### src/rtl/chirp_burst_framer_pkg.sv
// Shared types and constants for the chirp burst framer.
// Optional taper build is selected with CHIRP_FRAMER_RAMP_EN.
package chirp_burst_framer_pkg;

    localparam int unsigned DAC_W = 14;
    localparam logic [DAC_W-1:0] DAC_MIDSCALE = 14'h2000;

    typedef enum logic [1:0] {
        IDLE,
        ARM,
        BURST,
        GUARD
    } state_e;

    // Two's complement to offset binary: flipping the sign bit adds half scale.
    function automatic logic [DAC_W-1:0] to_offset_bin(input logic [DAC_W-1:0] s);
        return {~s[DAC_W-1], s[DAC_W-2:0]};
    endfunction

endpackage

### src/rtl/chirp_burst_framer_taper.sv
// chirp_taper: combinational amplitude ramp at both ends of a burst.
// Compiled only when CHIRP_FRAMER_RAMP_EN is defined.
`ifdef CHIRP_FRAMER_RAMP_EN
module chirp_taper
    import chirp_burst_framer_pkg::*;
#(
    parameter int unsigned FRAME_LEN = 451,
    parameter int unsigned RAMP_LEN  = 16,
    parameter int unsigned CW        = 9
) (
    input  logic [DAC_W-1:0] sample_i,
    input  logic [CW-1:0]    idx_i,
    output logic [DAC_W-1:0] sample_o
);

    localparam int unsigned SH = $clog2(RAMP_LEN);
    localparam int unsigned PW = DAC_W + SH + 2;

    logic [31:0]          c;
    logic [SH:0]          weight;
    logic                 taper;
    logic signed [PW-1:0] prod;

    assign c = 32'(idx_i);

    always_comb begin
        taper  = 1'b1;
        weight = '0;
        if (c < RAMP_LEN) begin
            weight = (SH+1)'(c + 1);
        end else if (c >= FRAME_LEN - RAMP_LEN) begin
            weight = (SH+1)'(FRAME_LEN - c);
        end else begin
            taper = 1'b0;
        end
        // weight <= RAMP_LEN, so the shifted product always fits back in DAC_W bits
        prod     = PW'($signed(sample_i)) * $signed({{(PW-SH-1){1'b0}}, weight});
        sample_o = taper ? DAC_W'(prod >>> SH) : sample_i;
    end

endmodule
`endif

### src/rtl/chirp_burst_framer.sv
// Triggered, counted chirp bursts with mid-scale guard gaps and offset-binary output.
// Define CHIRP_FRAMER_RAMP_EN to add the amplitude taper (chirp_taper).
module chirp_burst_framer
    import chirp_burst_framer_pkg::*;
#(
    parameter int unsigned FRAME_LEN = 451,
`ifdef CHIRP_FRAMER_RAMP_EN
    parameter int unsigned RAMP_LEN  = 16,
`endif
    parameter int unsigned GUARD_LEN = 64
) (
    input  logic             clk,
    input  logic             rst_n,
    input  logic             trig,
    input  logic [7:0]       n_bursts,
    input  logic [DAC_W-1:0] chirp_in,
    input  logic             chirp_sof,
    output logic [DAC_W-1:0] dac_data,
    output logic             dac_en,
    output logic             busy,
    output logic             done
);

    localparam int unsigned CMAX = (FRAME_LEN > GUARD_LEN) ? FRAME_LEN : GUARD_LEN;
    localparam int unsigned CW   = $clog2(CMAX + 1);

    state_e           state_q, state_d;
    logic [CW-1:0]    cnt_q, cnt_d;
    logic [7:0]       rem_q, rem_d;
    logic [DAC_W-1:0] dac_q, dac_d;
    logic             en_q, en_d;
    logic             done_q, done_d;
    logic             pass;
    logic [DAC_W-1:0] shaped;

    always_ff @(posedge clk or negedge rst_n) begin
        if (!rst_n) begin
            state_q <= IDLE;
            cnt_q   <= '0;
            rem_q   <= '0;
            dac_q   <= DAC_MIDSCALE;
            en_q    <= 1'b0;
            done_q  <= 1'b0;
        end else begin
            state_q <= state_d;
            cnt_q   <= cnt_d;
            rem_q   <= rem_d;
            dac_q   <= dac_d;
            en_q    <= en_d;
            done_q  <= done_d;
        end
    end

    // The sof cycle in ARM carries burst sample 0, so BURST resumes counting at 1.
    always_comb begin
        state_d = state_q;
        cnt_d   = cnt_q;
        rem_d   = rem_q;
        unique case (state_q)
            IDLE: begin
                if (trig) begin
                    state_d = ARM;
                    cnt_d   = '0;
                    rem_d   = (n_bursts == 8'd0) ? 8'd1 : n_bursts;
                end
            end
            ARM: begin
                if (chirp_sof) begin
                    state_d = BURST;
                    cnt_d   = CW'(1);
                end
            end
            BURST: begin
                if (cnt_q == CW'(FRAME_LEN - 1)) begin
                    state_d = GUARD;
                    cnt_d   = '0;
                    rem_d   = rem_q - 8'd1;
                end else begin
                    cnt_d = cnt_q + 1'b1;
                end
            end
            GUARD: begin
                if (cnt_q == CW'(GUARD_LEN - 1)) begin
                    state_d = (rem_q != 8'd0) ? ARM : IDLE;
                    cnt_d   = '0;
                end else begin
                    cnt_d = cnt_q + 1'b1;
                end
            end
            default: state_d = IDLE;
        endcase
    end

`ifdef CHIRP_FRAMER_RAMP_EN
    logic [CW-1:0] idx;
    assign idx = (state_q == BURST) ? cnt_q : '0;

    chirp_taper #(
        .FRAME_LEN(FRAME_LEN),
        .RAMP_LEN (RAMP_LEN),
        .CW       (CW)
    ) u_taper (
        .sample_i(chirp_in),
        .idx_i   (idx),
        .sample_o(shaped)
    );
`else
    assign shaped = chirp_in;
`endif

    always_comb begin
        pass   = ((state_q == ARM) && chirp_sof) || (state_q == BURST);
        en_d   = pass;
        dac_d  = pass ? to_offset_bin(shaped) : DAC_MIDSCALE;
        done_d = (state_q == GUARD) && (cnt_q == CW'(GUARD_LEN - 1)) && (rem_q == 8'd0);
    end

    assign dac_data = dac_q;
    assign dac_en   = en_q;
    assign done     = done_q;
    assign busy     = (state_q != IDLE);

endmodule
### config.mk
export PLATFORM = asap7
export DESIGN_NAME = chirp_burst_framer
export DESIGN_NICKNAME = d
export VERILOG_FILES = /design/src/rtl/chirp_burst_framer_pkg.sv /design/src/rtl/chirp_burst_framer_taper.sv /design/src/rtl/chirp_burst_framer.sv
export SDC_FILE = /design/constraint.sdc
export NUM_CORES = 1
export LEC_CHECK = 0
export BUFFER_PORTS_ARGS = -buffer_cell BUFx2_ASAP7_75t_R
export CAP_MARGIN = 25
export CORE_ASPECT_RATIO = 0.8
export CORE_MARGIN = 1
export CORE_UTILIZATION = 30
export CORNER = TC
export DETAILED_ROUTE_END_ITERATION = 6
export GPL_TIMING_DRIVEN = 0
export REMOVE_ABC_BUFFERS = 1
export SLEW_MARGIN = 10
export SYNTH_ARGS = -nofsm -noshare
export SYNTH_HDL_FRONTEND = slang
export SYNTH_SLANG_ARGS = --single-unit
export TNS_END_PERCENT = 10
### constraint.sdc
# times in ps, capacitances in fF
create_clock -name clk -period 390 [get_ports clk]
set_input_delay 78 -clock clk [delete_from_list [all_inputs] [get_ports clk]]
set_output_delay 78 -clock clk [all_outputs]
set_load 3 [all_outputs]
==> results of run 1 <==
## metrics by stage
stage / std cells / total power [µW] / setup TNS [ps]
4_1_cts: 325 / 175.5 / 0
3_5_place_dp: 317 / 103.1 / -35.64
2_1_floorplan: 213 / 93.23 / 0
3_3_place_gp: 317 / 103.0 / -43.79
5_1_grt: 325 / 179.8 / 0
6_report: 325 / 174.4 / 0
## per-layer routing
metal	GRT usage, %	up-vias	part of all wire [%]
M1	-	751	-
M2	10.41	1051	41
M3	8.691	120	42
M4	3.594	18	14
M5	1.253	0	2.9
M6	0	0	0
M7	0	-	0
## state kept, by name, indices dropped and copies added (netlist names)
| register | count |
|---|---|
| dac_data | 14 |
| rem_q | 8 |
| state_q | 2 |
| done | 1 |
| dac_en | 1 |
| cnt_q | 9 |
## power by group through the flow
stage / Sequential, µW / Combinational, µW / Clock, µW
floorplan: 85.1 / 8.15 / 0
global placement: 85.1 / 17.9 / 0
detailed placement: 85.2 / 17.9 / 0
CTS: 82.7 / 18.0 / 74.8
global route: 82.8 / 19.0 / 78.0
finish: 82.7 / 17.9 / 73.8
## placed cells by master (no fill, tap or decap)
cell         count
AO31x2           1
OR5x1            2
AND5x1           3
DFFASRHQNx1     35
TIEHIx1         35
AND3x1           5
AND3x4           1
AO32x1           1
OAI21x1          5
AO21x1          17
OA211x2          5
XOR2x2           1
AOI21x1          9
INVx5            1
NOR3x1           1
OR3x1            5
OR2x2            2
NOR2x1           2
OA21x2           6
NAND2x2          3
BUFx4            5
AND4x1           5
AND2x2          22
BUFx2           42
NAND2x1          8
BUFx8            1
OR4x1            3
XNOR2x1          1
INVx1           26
AOI22x1          4
INVx4            1
AO22x1           1
OAI22x1          4
## worst register-to-register path: stages (launching register included)
cell	delay, ps
DFFASRHQNx1	120
INVx1	82
NAND2x2	64
AO21x1	51
AOI21x1	21
AOI21x1	16
## worst max-delay path by stage
stage	endpoint	slack (ps)	cells after the start
after detailed placement	dac_data[7]	-4	4
after CTS	state_q[0]	20	5
final	state_q[0]	18	5
after global placement	dac_data[9]	-4	4
after floorplan	dac_data[0]	58	4
after global routing	state_q[0]	8	5
## kinds of logic (layout without fill, tap and decap cells)
group | Yosys count | in the layout | synth area share (%)
other cells | 1 | 35 | 0.1600
compound gates | 53 | 53 | 21.81
simple gates | 62 | 62 | 21.71
buf+inv | 35 | 76 | 6.560
flops | 35 | 35 | 48.53
xor+xnor | 2 | 2 | 1.227
## final cells by class
class                   count  area [µm²]
multi-input cells         117       12.35
tie cells                  35       1.531
well taps                  62       1.808
clock buffers               6      0.6853
inverters                  26       1.137
flip-flops and latches     35       13.27
fillers                   459       55.01
repair buffers             42       3.062
clock inverters             2      0.1895
==> impl_metrics.env, run 1 <==
export IMPL_synth_cell_type_count=29
export IMPL_clockBufferDepth=2
export IMPL_dieArea_um2=133.5
export IMPL_cp_top_family="flip-flops"
export IMPL_n_antenna_cell=0
export IMPL_vias=1940
export IMPL_dr_wl_m4_um=74
export IMPL_startpoint="state_q[1]"
export IMPL_htree_levels=2
export IMPL_antenna_left=0
export IMPL_drc=0
export IMPL_initial_utilization_pct=30.70
export IMPL_worstMarginPinSlew_ps=178.5
export IMPL_grt_pass1_wl_um=847
export IMPL_hp_class="input pin to flop"
export IMPL_row_count=31
export IMPL_p_sw_share_pct=28.79
export IMPL_die_y_um=10.54
export IMPL_cp_start_kind="flop"
export IMPL_power_frac_seq_pct=47.4
export IMPL_vias_per_cell=5.969
export IMPL_finClkSkew_ps=3.421
export IMPL_ios=43
export IMPL_avgSynthCellArea_um2=0.1454
export IMPL_gp_congestion=0.5319
export IMPL_ctsHoldBuffers=0
export IMPL_vdd_drop_max_mv=1.472
export IMPL_hpwl_um=380.4
export IMPL_crit_arrival_ps=410
export IMPL_grtUsageTotal_pct=4.854
export IMPL_wl_m2_um=210
export IMPL_stdcell_area_um2=34.03
export IMPL_cts_buffers=5
export IMPL_first_pass_iters=3
export IMPL_r2r_setup_slack_ps=18
export IMPL_wire_per_inst_um=1.578
export IMPL_drive_gt1_share_pct=34.60
export IMPL_placed_area_um2=33.04
export IMPL_die_w_um=12.67
export IMPL_min_path_cells=2
export IMPL_rsz0062_at_grt="false"
export IMPL_p_clk_share_pct=42.3
export IMPL_cp_end_kind="flop"
export IMPL_first_iter_violations=35
export IMPL_post_place_ws_ps=-3.814
export IMPL_syn_cell_area_um2=27.34
export IMPL_drv_cap=0
export IMPL_postCtsSetupBuffers=0
export IMPL_clkTransAtPathRegs_ps=24
export IMPL_synthCells=188
export IMPL_min_to="dac_data[13]"
export IMPL_fin_crit_ps=372.5
export IMPL_cpMostUsedCell="AOI21x1"
export IMPL_worstReg2RegEnd="state_q[0]"
export IMPL_period_share_pct=95.51
export IMPL_required_ps=427
export IMPL_p_int_uw=124.1
export IMPL_yosysMostFrequentCell="DFFASRHQNx1"
export IMPL_synth_top_area_share_pct=48.53
export IMPL_p_switching_uw=50.21
export IMPL_path_class="flop to flop"
export IMPL_synthArstFlopShare_pct=100.0
export IMPL_core_area_um2=89.04
export IMPL_cts_resized=2
export IMPL_cts_tree="done"
export IMPL_port_buffers=42
export IMPL_p_comb_share_pct=10.2
export IMPL_synthTopCellsByCount="35 x DFFASRHQNx1, 26 x INVx1, 22 x AND2x2"
export IMPL_maxSlewHeadroom_pct=44.23
export IMPL_cts_sinks=35
export IMPL_finalHoldViolations=0
export IMPL_fin_ws_ps=17.50
export IMPL_synth_flop_cell="DFFASRHQNx1"
export IMPL_final_core_util_pct=38.22
export IMPL_drt_total_wl_um=513
export IMPL_root_buffer="BUFx4"
export IMPL_whs_ps=27.81
export IMPL_synth_area_leaders="DFFASRHQNx1 49%, AND2x2 7.0%, AO21x1 5.4%, INVx1 4.2%, AOI21x1 3.8%"
export IMPL_fmax_ghz=2.685
export IMPL_synth_seq_area_share_pct=48.53
export IMPL_leakage_uw=0.02636
export IMPL_dr_wl_m3_um=213
export IMPL_worstPathCellList="INVx1 -> NAND2x2 -> AO21x1 -> AOI21x1 -> AOI21x1"
export IMPL_cp_slowest_cell="DFFASRHQNx1"
export IMPL_grt_max_degree=36
export IMPL_yosysWarnings=1
export IMPL_rr_worst_depth=5
export IMPL_syn2layout_area_growth_pct=24.48
export IMPL_worst_path_buf_inv=1
export IMPL_p_per_area_mw_per_mm2=5124
export IMPL_status="finished clean"
export IMPL_clk_latency_ps=55
export IMPL_grt_overflow=0
export IMPL_hp_start="chirp_in[13]"
export IMPL_critPathMaxFanout=16
export IMPL_nets=288
export IMPL_finalSetupViolCount=0
export IMPL_synth_seq_cells=35
export IMPL_r2r_start="state_q[1]"
export IMPL_critical_path_max_stage_delay_ps=120
export IMPL_grt_pass1_vias=1907
export IMPL_slew_viol_final=0
export IMPL_synth_top_area_cell="DFFASRHQNx1"
No activity file was read; power rests on OpenSTA's default activity.
==> run 2, diff against run 1 <==
--- a/config.mk
+++ b/config.mk
@@ -5,14 +5,15 @@
 export SDC_FILE = /design/constraint.sdc
 export NUM_CORES = 1
 export LEC_CHECK = 0
-export BUFFER_PORTS_ARGS = -buffer_cell BUFx2_ASAP7_75t_R
 export CAP_MARGIN = 25
 export CORE_ASPECT_RATIO = 0.8
 export CORE_MARGIN = 1
 export CORE_UTILIZATION = 30
 export CORNER = TC
 export DETAILED_ROUTE_END_ITERATION = 6
+export DONT_BUFFER_PORTS = 1
 export GPL_TIMING_DRIVEN = 0
+export RECOVER_POWER = 100
 export REMOVE_ABC_BUFFERS = 1
 export SLEW_MARGIN = 10
 export SYNTH_ARGS = -nofsm -noshare
==> run 2 against run 1 <==
Compared with the run above: setup slack better by 4.2 ps; combinational power shrank 40%; wire length down 2.3%; global-route usage is 0.23 points lower; sequential share of layout area grew 4.3 points; count of clock-buffer cells in the layout decreased by 1; design area decreased by 9.9%; total power down 11%; clock skew shrank 0.32 ps.
==> impl_metrics.env, run 2 (synthesis results as in run 1) <==
export IMPL_finalHoldViolations=0
export IMPL_fmax_ghz=2.716
export IMPL_nFillCells=447
export IMPL_critPathMaxFanout=16
export IMPL_fin_crit_ps=368.3
export IMPL_ios=43
export IMPL_grtUsageTotal_pct=4.627
export IMPL_gr_max_usage_layer="M2"
export IMPL_multi_input_area_um2=12.17
export IMPL_use_m3_pct=7.717
export IMPL_antenna_left=0
export IMPL_nets=247
export IMPL_n_antenna_cell=0
export IMPL_p_per_area_mw_per_mm2=5054
export IMPL_vias=1790
export IMPL_layout_common_cells="35 x DFFASRHQNx1, 35 x TIEHIx1, 25 x INVx1"
export IMPL_rr_worst_depth=4
export IMPL_p_total_uw=155.0
export IMPL_maxSlewHeadroom_pct=48.68
export IMPL_final_core_util_pct=34.45
export IMPL_vias_per_cell=6.325
export IMPL_htree_levels=2
export IMPL_hpwl_um=373.1
export IMPL_clockBufferDepth=2
export IMPL_cp_start_kind="flop"
export IMPL_slew_viol_final=0
export IMPL_regArea_um2=13.27
export IMPL_finalSetupViolCount=0
export IMPL_drc=0
export IMPL_cts_buffers=5
export IMPL_drt_total_wl_um=501
export IMPL_grt_pass1_wl_um=794
export IMPL_crit_arrival_ps=406
export IMPL_stdcell_area_um2=30.68
export IMPL_grtUsagem4_pct=3.446
export IMPL_die_y_um=10.54
export IMPL_cts_tree="done"
export IMPL_required_ps=428
export IMPL_syn2layout_area_growth_pct=12.22
export IMPL_clk_latency_ps=55
export IMPL_wire_per_inst_um=1.770
export IMPL_fin_ws_ps=21.75
export IMPL_status="finished clean"
export IMPL_rsz0062_at_grt="false"
export IMPL_dieArea_um2=133.5
export IMPL_die_w_um=12.67
export IMPL_drive_gt1_share_pct=21.27
export IMPL_initial_utilization_pct=30.70
export IMPL_gp_congestion=0.5496
export IMPL_clkTransAtPathRegs_ps=22
export IMPL_grt_max_degree=36
export IMPL_finClkSkew_ps=3.101
export IMPL_leakage_uw=0.02281
export IMPL_drv_cap=0
export IMPL_period_share_pct=94.42
export IMPL_worstMarginPinSlew_ps=164.2
export IMPL_first_iter_violations=18
export IMPL_first_pass_iters=5
export IMPL_core_area_um2=89.04
export IMPL_largest_reg_flops=14
export IMPL_post_place_ws_ps=-1.059
export IMPL_root_buffer="BUFx4"
export IMPL_cts_sinks=35
export IMPL_m2_usage_pct=10.46
export IMPL_path_class="flop to flop"
export IMPL_cp_end_kind="flop"
export IMPL_grt_overflow=0
export IMPL_port_buffers=0
export IMPL_row_count=31
export IMPL_hp_class="input pin to flop"
export IMPL_min_path_cells=1
export IMPL_placed_area_um2=29.98
export IMPL_vdd_drop_max_mv=1.504
export IMPL_grt_pass1_vias=1672
run 2: worst paths after layout:
check	from	to	slack, ps
setup / recovery	state_q[1]	dac_data[10]	22
hold / removal	chirp_in[13]	dac_data[13]	12
setup reg to reg	state_q[1]	dac_data[10]	22
hold reg to reg	rem_q[6]	rem_q[6]	56
max in group asynchronous	rst_n	dac_data[13]	277
min in group asynchronous	rst_n	dac_data[0]	47
run 2: what timing repair did:
item | in CTS | in global routing
gates resized for setup | 1 | 0
endpoints found under the setup margin | 13 | 0
hold buffers | 1 | 0
endpoints found under the hold margin | 35 | 0
setup buffers | 0 | 0
run 2: metrics by stage:
stage | hold slack (ps) | instances | setup TNS [ps]
finish | 11.94 | 283 | 0
CTS | 11.95 | 283 | 0
floorplan | 51.33 | 213 | 0
detailed placement | 55.97 | 275 | -5.563
global route | 9.114 | 283 | 0
global placement | 56.28 | 275 | -21.85
run 2: area by class of cell:
class,instances,share of cell area (%)
multi-input cells,117,39.69
repair buffers,1,0.2376
inverters,26,3.755
tie cells,35,4.990
well taps,62,5.894
flip-flops and latches,35,43.25
clock inverters,2,0.5228
clock buffers,5,1.663
run 2: report_power, final:
| part | leakage [µW] | internal, µW | switching, µW |
|---|---|---|---|
| Clock | 0.000776 | 25.5 | 36.0 |
| Sequential | 0.00636 | 82.1 | 0.673 |
| Combinational | 0.0157 | 2.61 | 8.14 |
run 2: critical path: stages (launching register included):
cell         delay [ps]
DFFASRHQNx1         118
INVx2                56
NAND2x1              50
NAND2x1              84
AND2x2               38
run 2: metal layers:
layer,vias to the layer above,wire (µm)
M7,-,0
M6,0,0
M5,0,18
M4,27,74
M3,111,203
M2,984,204
M1,668,-
==> run 3, diff against run 2 <==
--- a/config.mk
+++ b/config.mk
@@ -5,6 +5,7 @@
 export SDC_FILE = /design/constraint.sdc
 export NUM_CORES = 1
 export LEC_CHECK = 0
+export ABC_AREA = 1
 export CAP_MARGIN = 25
 export CORE_ASPECT_RATIO = 0.8
 export CORE_MARGIN = 1
@@ -18,5 +19,7 @@
 export SLEW_MARGIN = 10
 export SYNTH_ARGS = -nofsm -noshare
 export SYNTH_HDL_FRONTEND = slang
+export SYNTH_HIERARCHICAL = 1
+export SYNTH_MINIMUM_KEEP_SIZE = 0
 export SYNTH_SLANG_ARGS = --single-unit
 export TNS_END_PERCENT = 10
==> run 3 against run 2 <==
Compared with the run above: wire length is 1.8% lower; setup slack gained 12 ps; hold slack is essentially flat; first-iteration DRC count rose by 89%; via count is 0.61% lower; sequential share of layout area down 2.8 points; utilization is 0.12 points lower; register-to-register slack improved by 12 ps; clock skew grew 0.27 ps; critical endpoint is now cnt_q[2]; largest cell class is now multi-input combinational cells; largest power group is now combinational logic; highest routed layer unchanged.
==> impl_metrics.env, run 3 <==
export IMPL_syn2layout_area_growth_pct=10.77
export IMPL_largest_reg_flops=14
export IMPL_period_share_pct=91.44
export IMPL_vias=1779
export IMPL_final_common_cell="INVx1"
export IMPL_setup_tns_ps=0
export IMPL_finalHoldViolations=0
export IMPL_worstPathCellList="NAND2x1 -> NOR2x1 -> AOI21x1 -> INVx1 -> OA21x2 -> NOR3x1"
export IMPL_port_buffers=0
export IMPL_synth_flop_cell="DFFASRHQNx1"
export IMPL_finClkSkew_ps=3.370
export IMPL_stdcell_area_um2=32.83
export IMPL_grtUsageTotal_pct=4.339
export IMPL_leakage_uw=0.01965
export IMPL_synthCells=214
export IMPL_layout_common_cells="36 x INVx1, 35 x DFFASRHQNx1, 35 x TIEHIx1"
export IMPL_drv_cap=0
export IMPL_nFillCells=477
export IMPL_p_int_uw=256.1
export IMPL_grt_overflow=0
export IMPL_synth_seq_cells=35
export IMPL_synth_top_area_share_pct=44.76
export IMPL_maxSlewHeadroom_pct=50.85
export IMPL_htree_levels=2
export IMPL_wire_per_inst_um=1.567
export IMPL_drt_total_wl_um=492
export IMPL_hpwl_um=381.7
export IMPL_cts_tree="done"
export IMPL_root_buffer="BUFx4"
export IMPL_p_comb_share_pct=50.2
export IMPL_synth_seq_area_share_pct=44.76
export IMPL_synthTopCellsByCount="36 x INVx1, 35 x DFFASRHQNx1, 28 x NOR2x1"
export IMPL_ios=43
export IMPL_p_sw_share_pct=45.42
export IMPL_die_y_um=10.89
export IMPL_synth_top_area_cell="DFFASRHQNx1"
export IMPL_slew_viol_final=0
export IMPL_n_antenna_cell=0
export IMPL_cp_slowest_cell="DFFASRHQNx1"
export IMPL_cp_start_kind="flop"
export IMPL_path_class="flop to flop"
export IMPL_row_count=32
export IMPL_nets=276
export IMPL_core_area_um2=95.64
export IMPL_first_pass_iters=2
export IMPL_hp_class="input pin to flop"
export IMPL_cts_sinks=35
export IMPL_avgSynthCellArea_um2=0.1385
export IMPL_cts_resized=0
export IMPL_vdd_drop_max_mv=3.547
export IMPL_status="finished clean"
export IMPL_placed_area_um2=32.27
export IMPL_worstMarginPinSlew_ps=157.3
export IMPL_first_iter_violations=34
export IMPL_drc=0
export IMPL_syn_cell_area_um2=29.64
export IMPL_fmax_ghz=2.804
export IMPL_p_switching_uw=213.2
export IMPL_vias_per_cell=5.666
export IMPL_finalSetupViolCount=0
export IMPL_critPathMaxFanout=11
export IMPL_crit_arrival_ps=395
export IMPL_yosysMostFrequentCell="INVx1"
export IMPL_synth_cell_type_count=30
export IMPL_p_per_area_mw_per_mm2=14290
export IMPL_critical_path_max_stage_delay_ps=102
export IMPL_die_w_um=13.11
export IMPL_clockBufferDepth=2
export IMPL_yosysWarnings=32
export IMPL_p_clk_share_pct=13.3
export IMPL_antenna_left=0
export IMPL_synthArstFlopShare_pct=100.0
export IMPL_initial_utilization_pct=30.99
export IMPL_grt_pass1_vias=1637
export IMPL_synth_area_leaders="DFFASRHQNx1 45%, NOR2x1 8.3%, NAND2x1 5.6%, AND2x2 5.3%, INVx1 5.3%"
export IMPL_dieArea_um2=142.8
export IMPL_grt_pass1_wl_um=796
export IMPL_rsz0062_at_grt="false"
export IMPL_required_ps=428
export IMPL_gp_congestion=0.5308
export IMPL_cp_end_kind="flop"
export IMPL_drive_gt1_share_pct=20.40
export IMPL_fin_crit_ps=356.6
export IMPL_clkTransAtPathRegs_ps=22
export IMPL_clk_latency_ps=55
export IMPL_cts_buffers=5
export IMPL_grt_max_degree=36
export IMPL_power_frac_seq_pct=36.6
[run 3: what timing repair did]
item | CTS | global route
setup buffers | 0 | 0
hold endpoints to repair | 35 | 0
hold buffers | 1 | 0
setup endpoints to repair | 0 | 0
[run 3: layout make-up]
type | count | area [µm²] | share of cell area (%)
well taps | 64 | 1.866 | 5.684
inverters | 42 | 2.070 | 6.305
repair buffers | 1 | 0.07290 | 0.2220
flip-flops and latches | 35 | 13.27 | 40.41
multi-input cells | 130 | 13.36 | 40.67
clock inverters | 2 | 0.1604 | 0.4885
clock buffers | 5 | 0.5103 | 1.554
tie cells | 35 | 1.531 | 4.663
[run 3: cells by family (layout without fill, tap and decap cells)]
| kind of cell | Yosys count | in the layout | synth area share [%] |
|---|---|---|---|
| buf+inv | 48 | 50 | 9.444 |
| flops | 35 | 35 | 44.76 |
| simple gates | 81 | 81 | 26.66 |
| compound gates | 43 | 43 | 15.74 |
| other cells | 1 | 35 | 0.1476 |
| xor+xnor | 6 | 6 | 3.246 |
[run 3: power by group through the flow]
stage          Combinational (µW)  Clock (µW)  Sequential (µW)
6_report                      236        62.2              172
5_1_grt                       249        66.6              174
4_1_cts                       241        64.0              173
3_5_place_dp                  239           0              176
3_3_place_gp                  237           0              175
2_1_floorplan                 219           0              172
[run 3: metrics by stage]
step | power [µW] | hold slack [ps] | instances | setup slack, ps | util [%]
final | 469.3 | 11.98 | 314 | 33.38 | 34.33
after global routing | 490.2 | 9.606 | 314 | 17.95 | 34.33
after CTS | 478.5 | 10.97 | 314 | 42.28 | 34.51
after detailed placement | 414.3 | 57.17 | 306 | 42.25 | 33.73
after global placement | 412.2 | 57.66 | 306 | 44.49 | 33.73
after floorplan | 390.5 | 51.33 | 242 | 68.92 | -
[run 3: worst paths after layout]
kind	endpoint	slack [ps]	cells after the start	start
worst min register to register	cnt_q[1]	65	1	cnt_q[1]
worst min-delay path	dac_data[13]	12	1	chirp_in[13]
max in group asynchronous	dac_data[13]	272	1	rst_n
worst max-delay path	cnt_q[2]	33	6	state_q[0]
worst max register to register	cnt_q[2]	33	6	state_q[0]
min in group asynchronous	dac_data[7]	47	1	rst_n
[run 3: layer usage]
metal  GRT usage, %  routed length (µm)  vias up
M7                0                   0        -
M4            2.836                  56       22
M1                -                   -      686
M3            6.717                 207       82
M5            1.766                  16        0
M2            10.33                 211      989
M6                0                   0        0
[run 3: critical path, delay by kind of cell, from the launching register on]
family / cells / cell delay, ps
flops: 1 / 102
compound gates: 2 / 93
buf+inv: 1 / 49
simple gates: 3 / 92
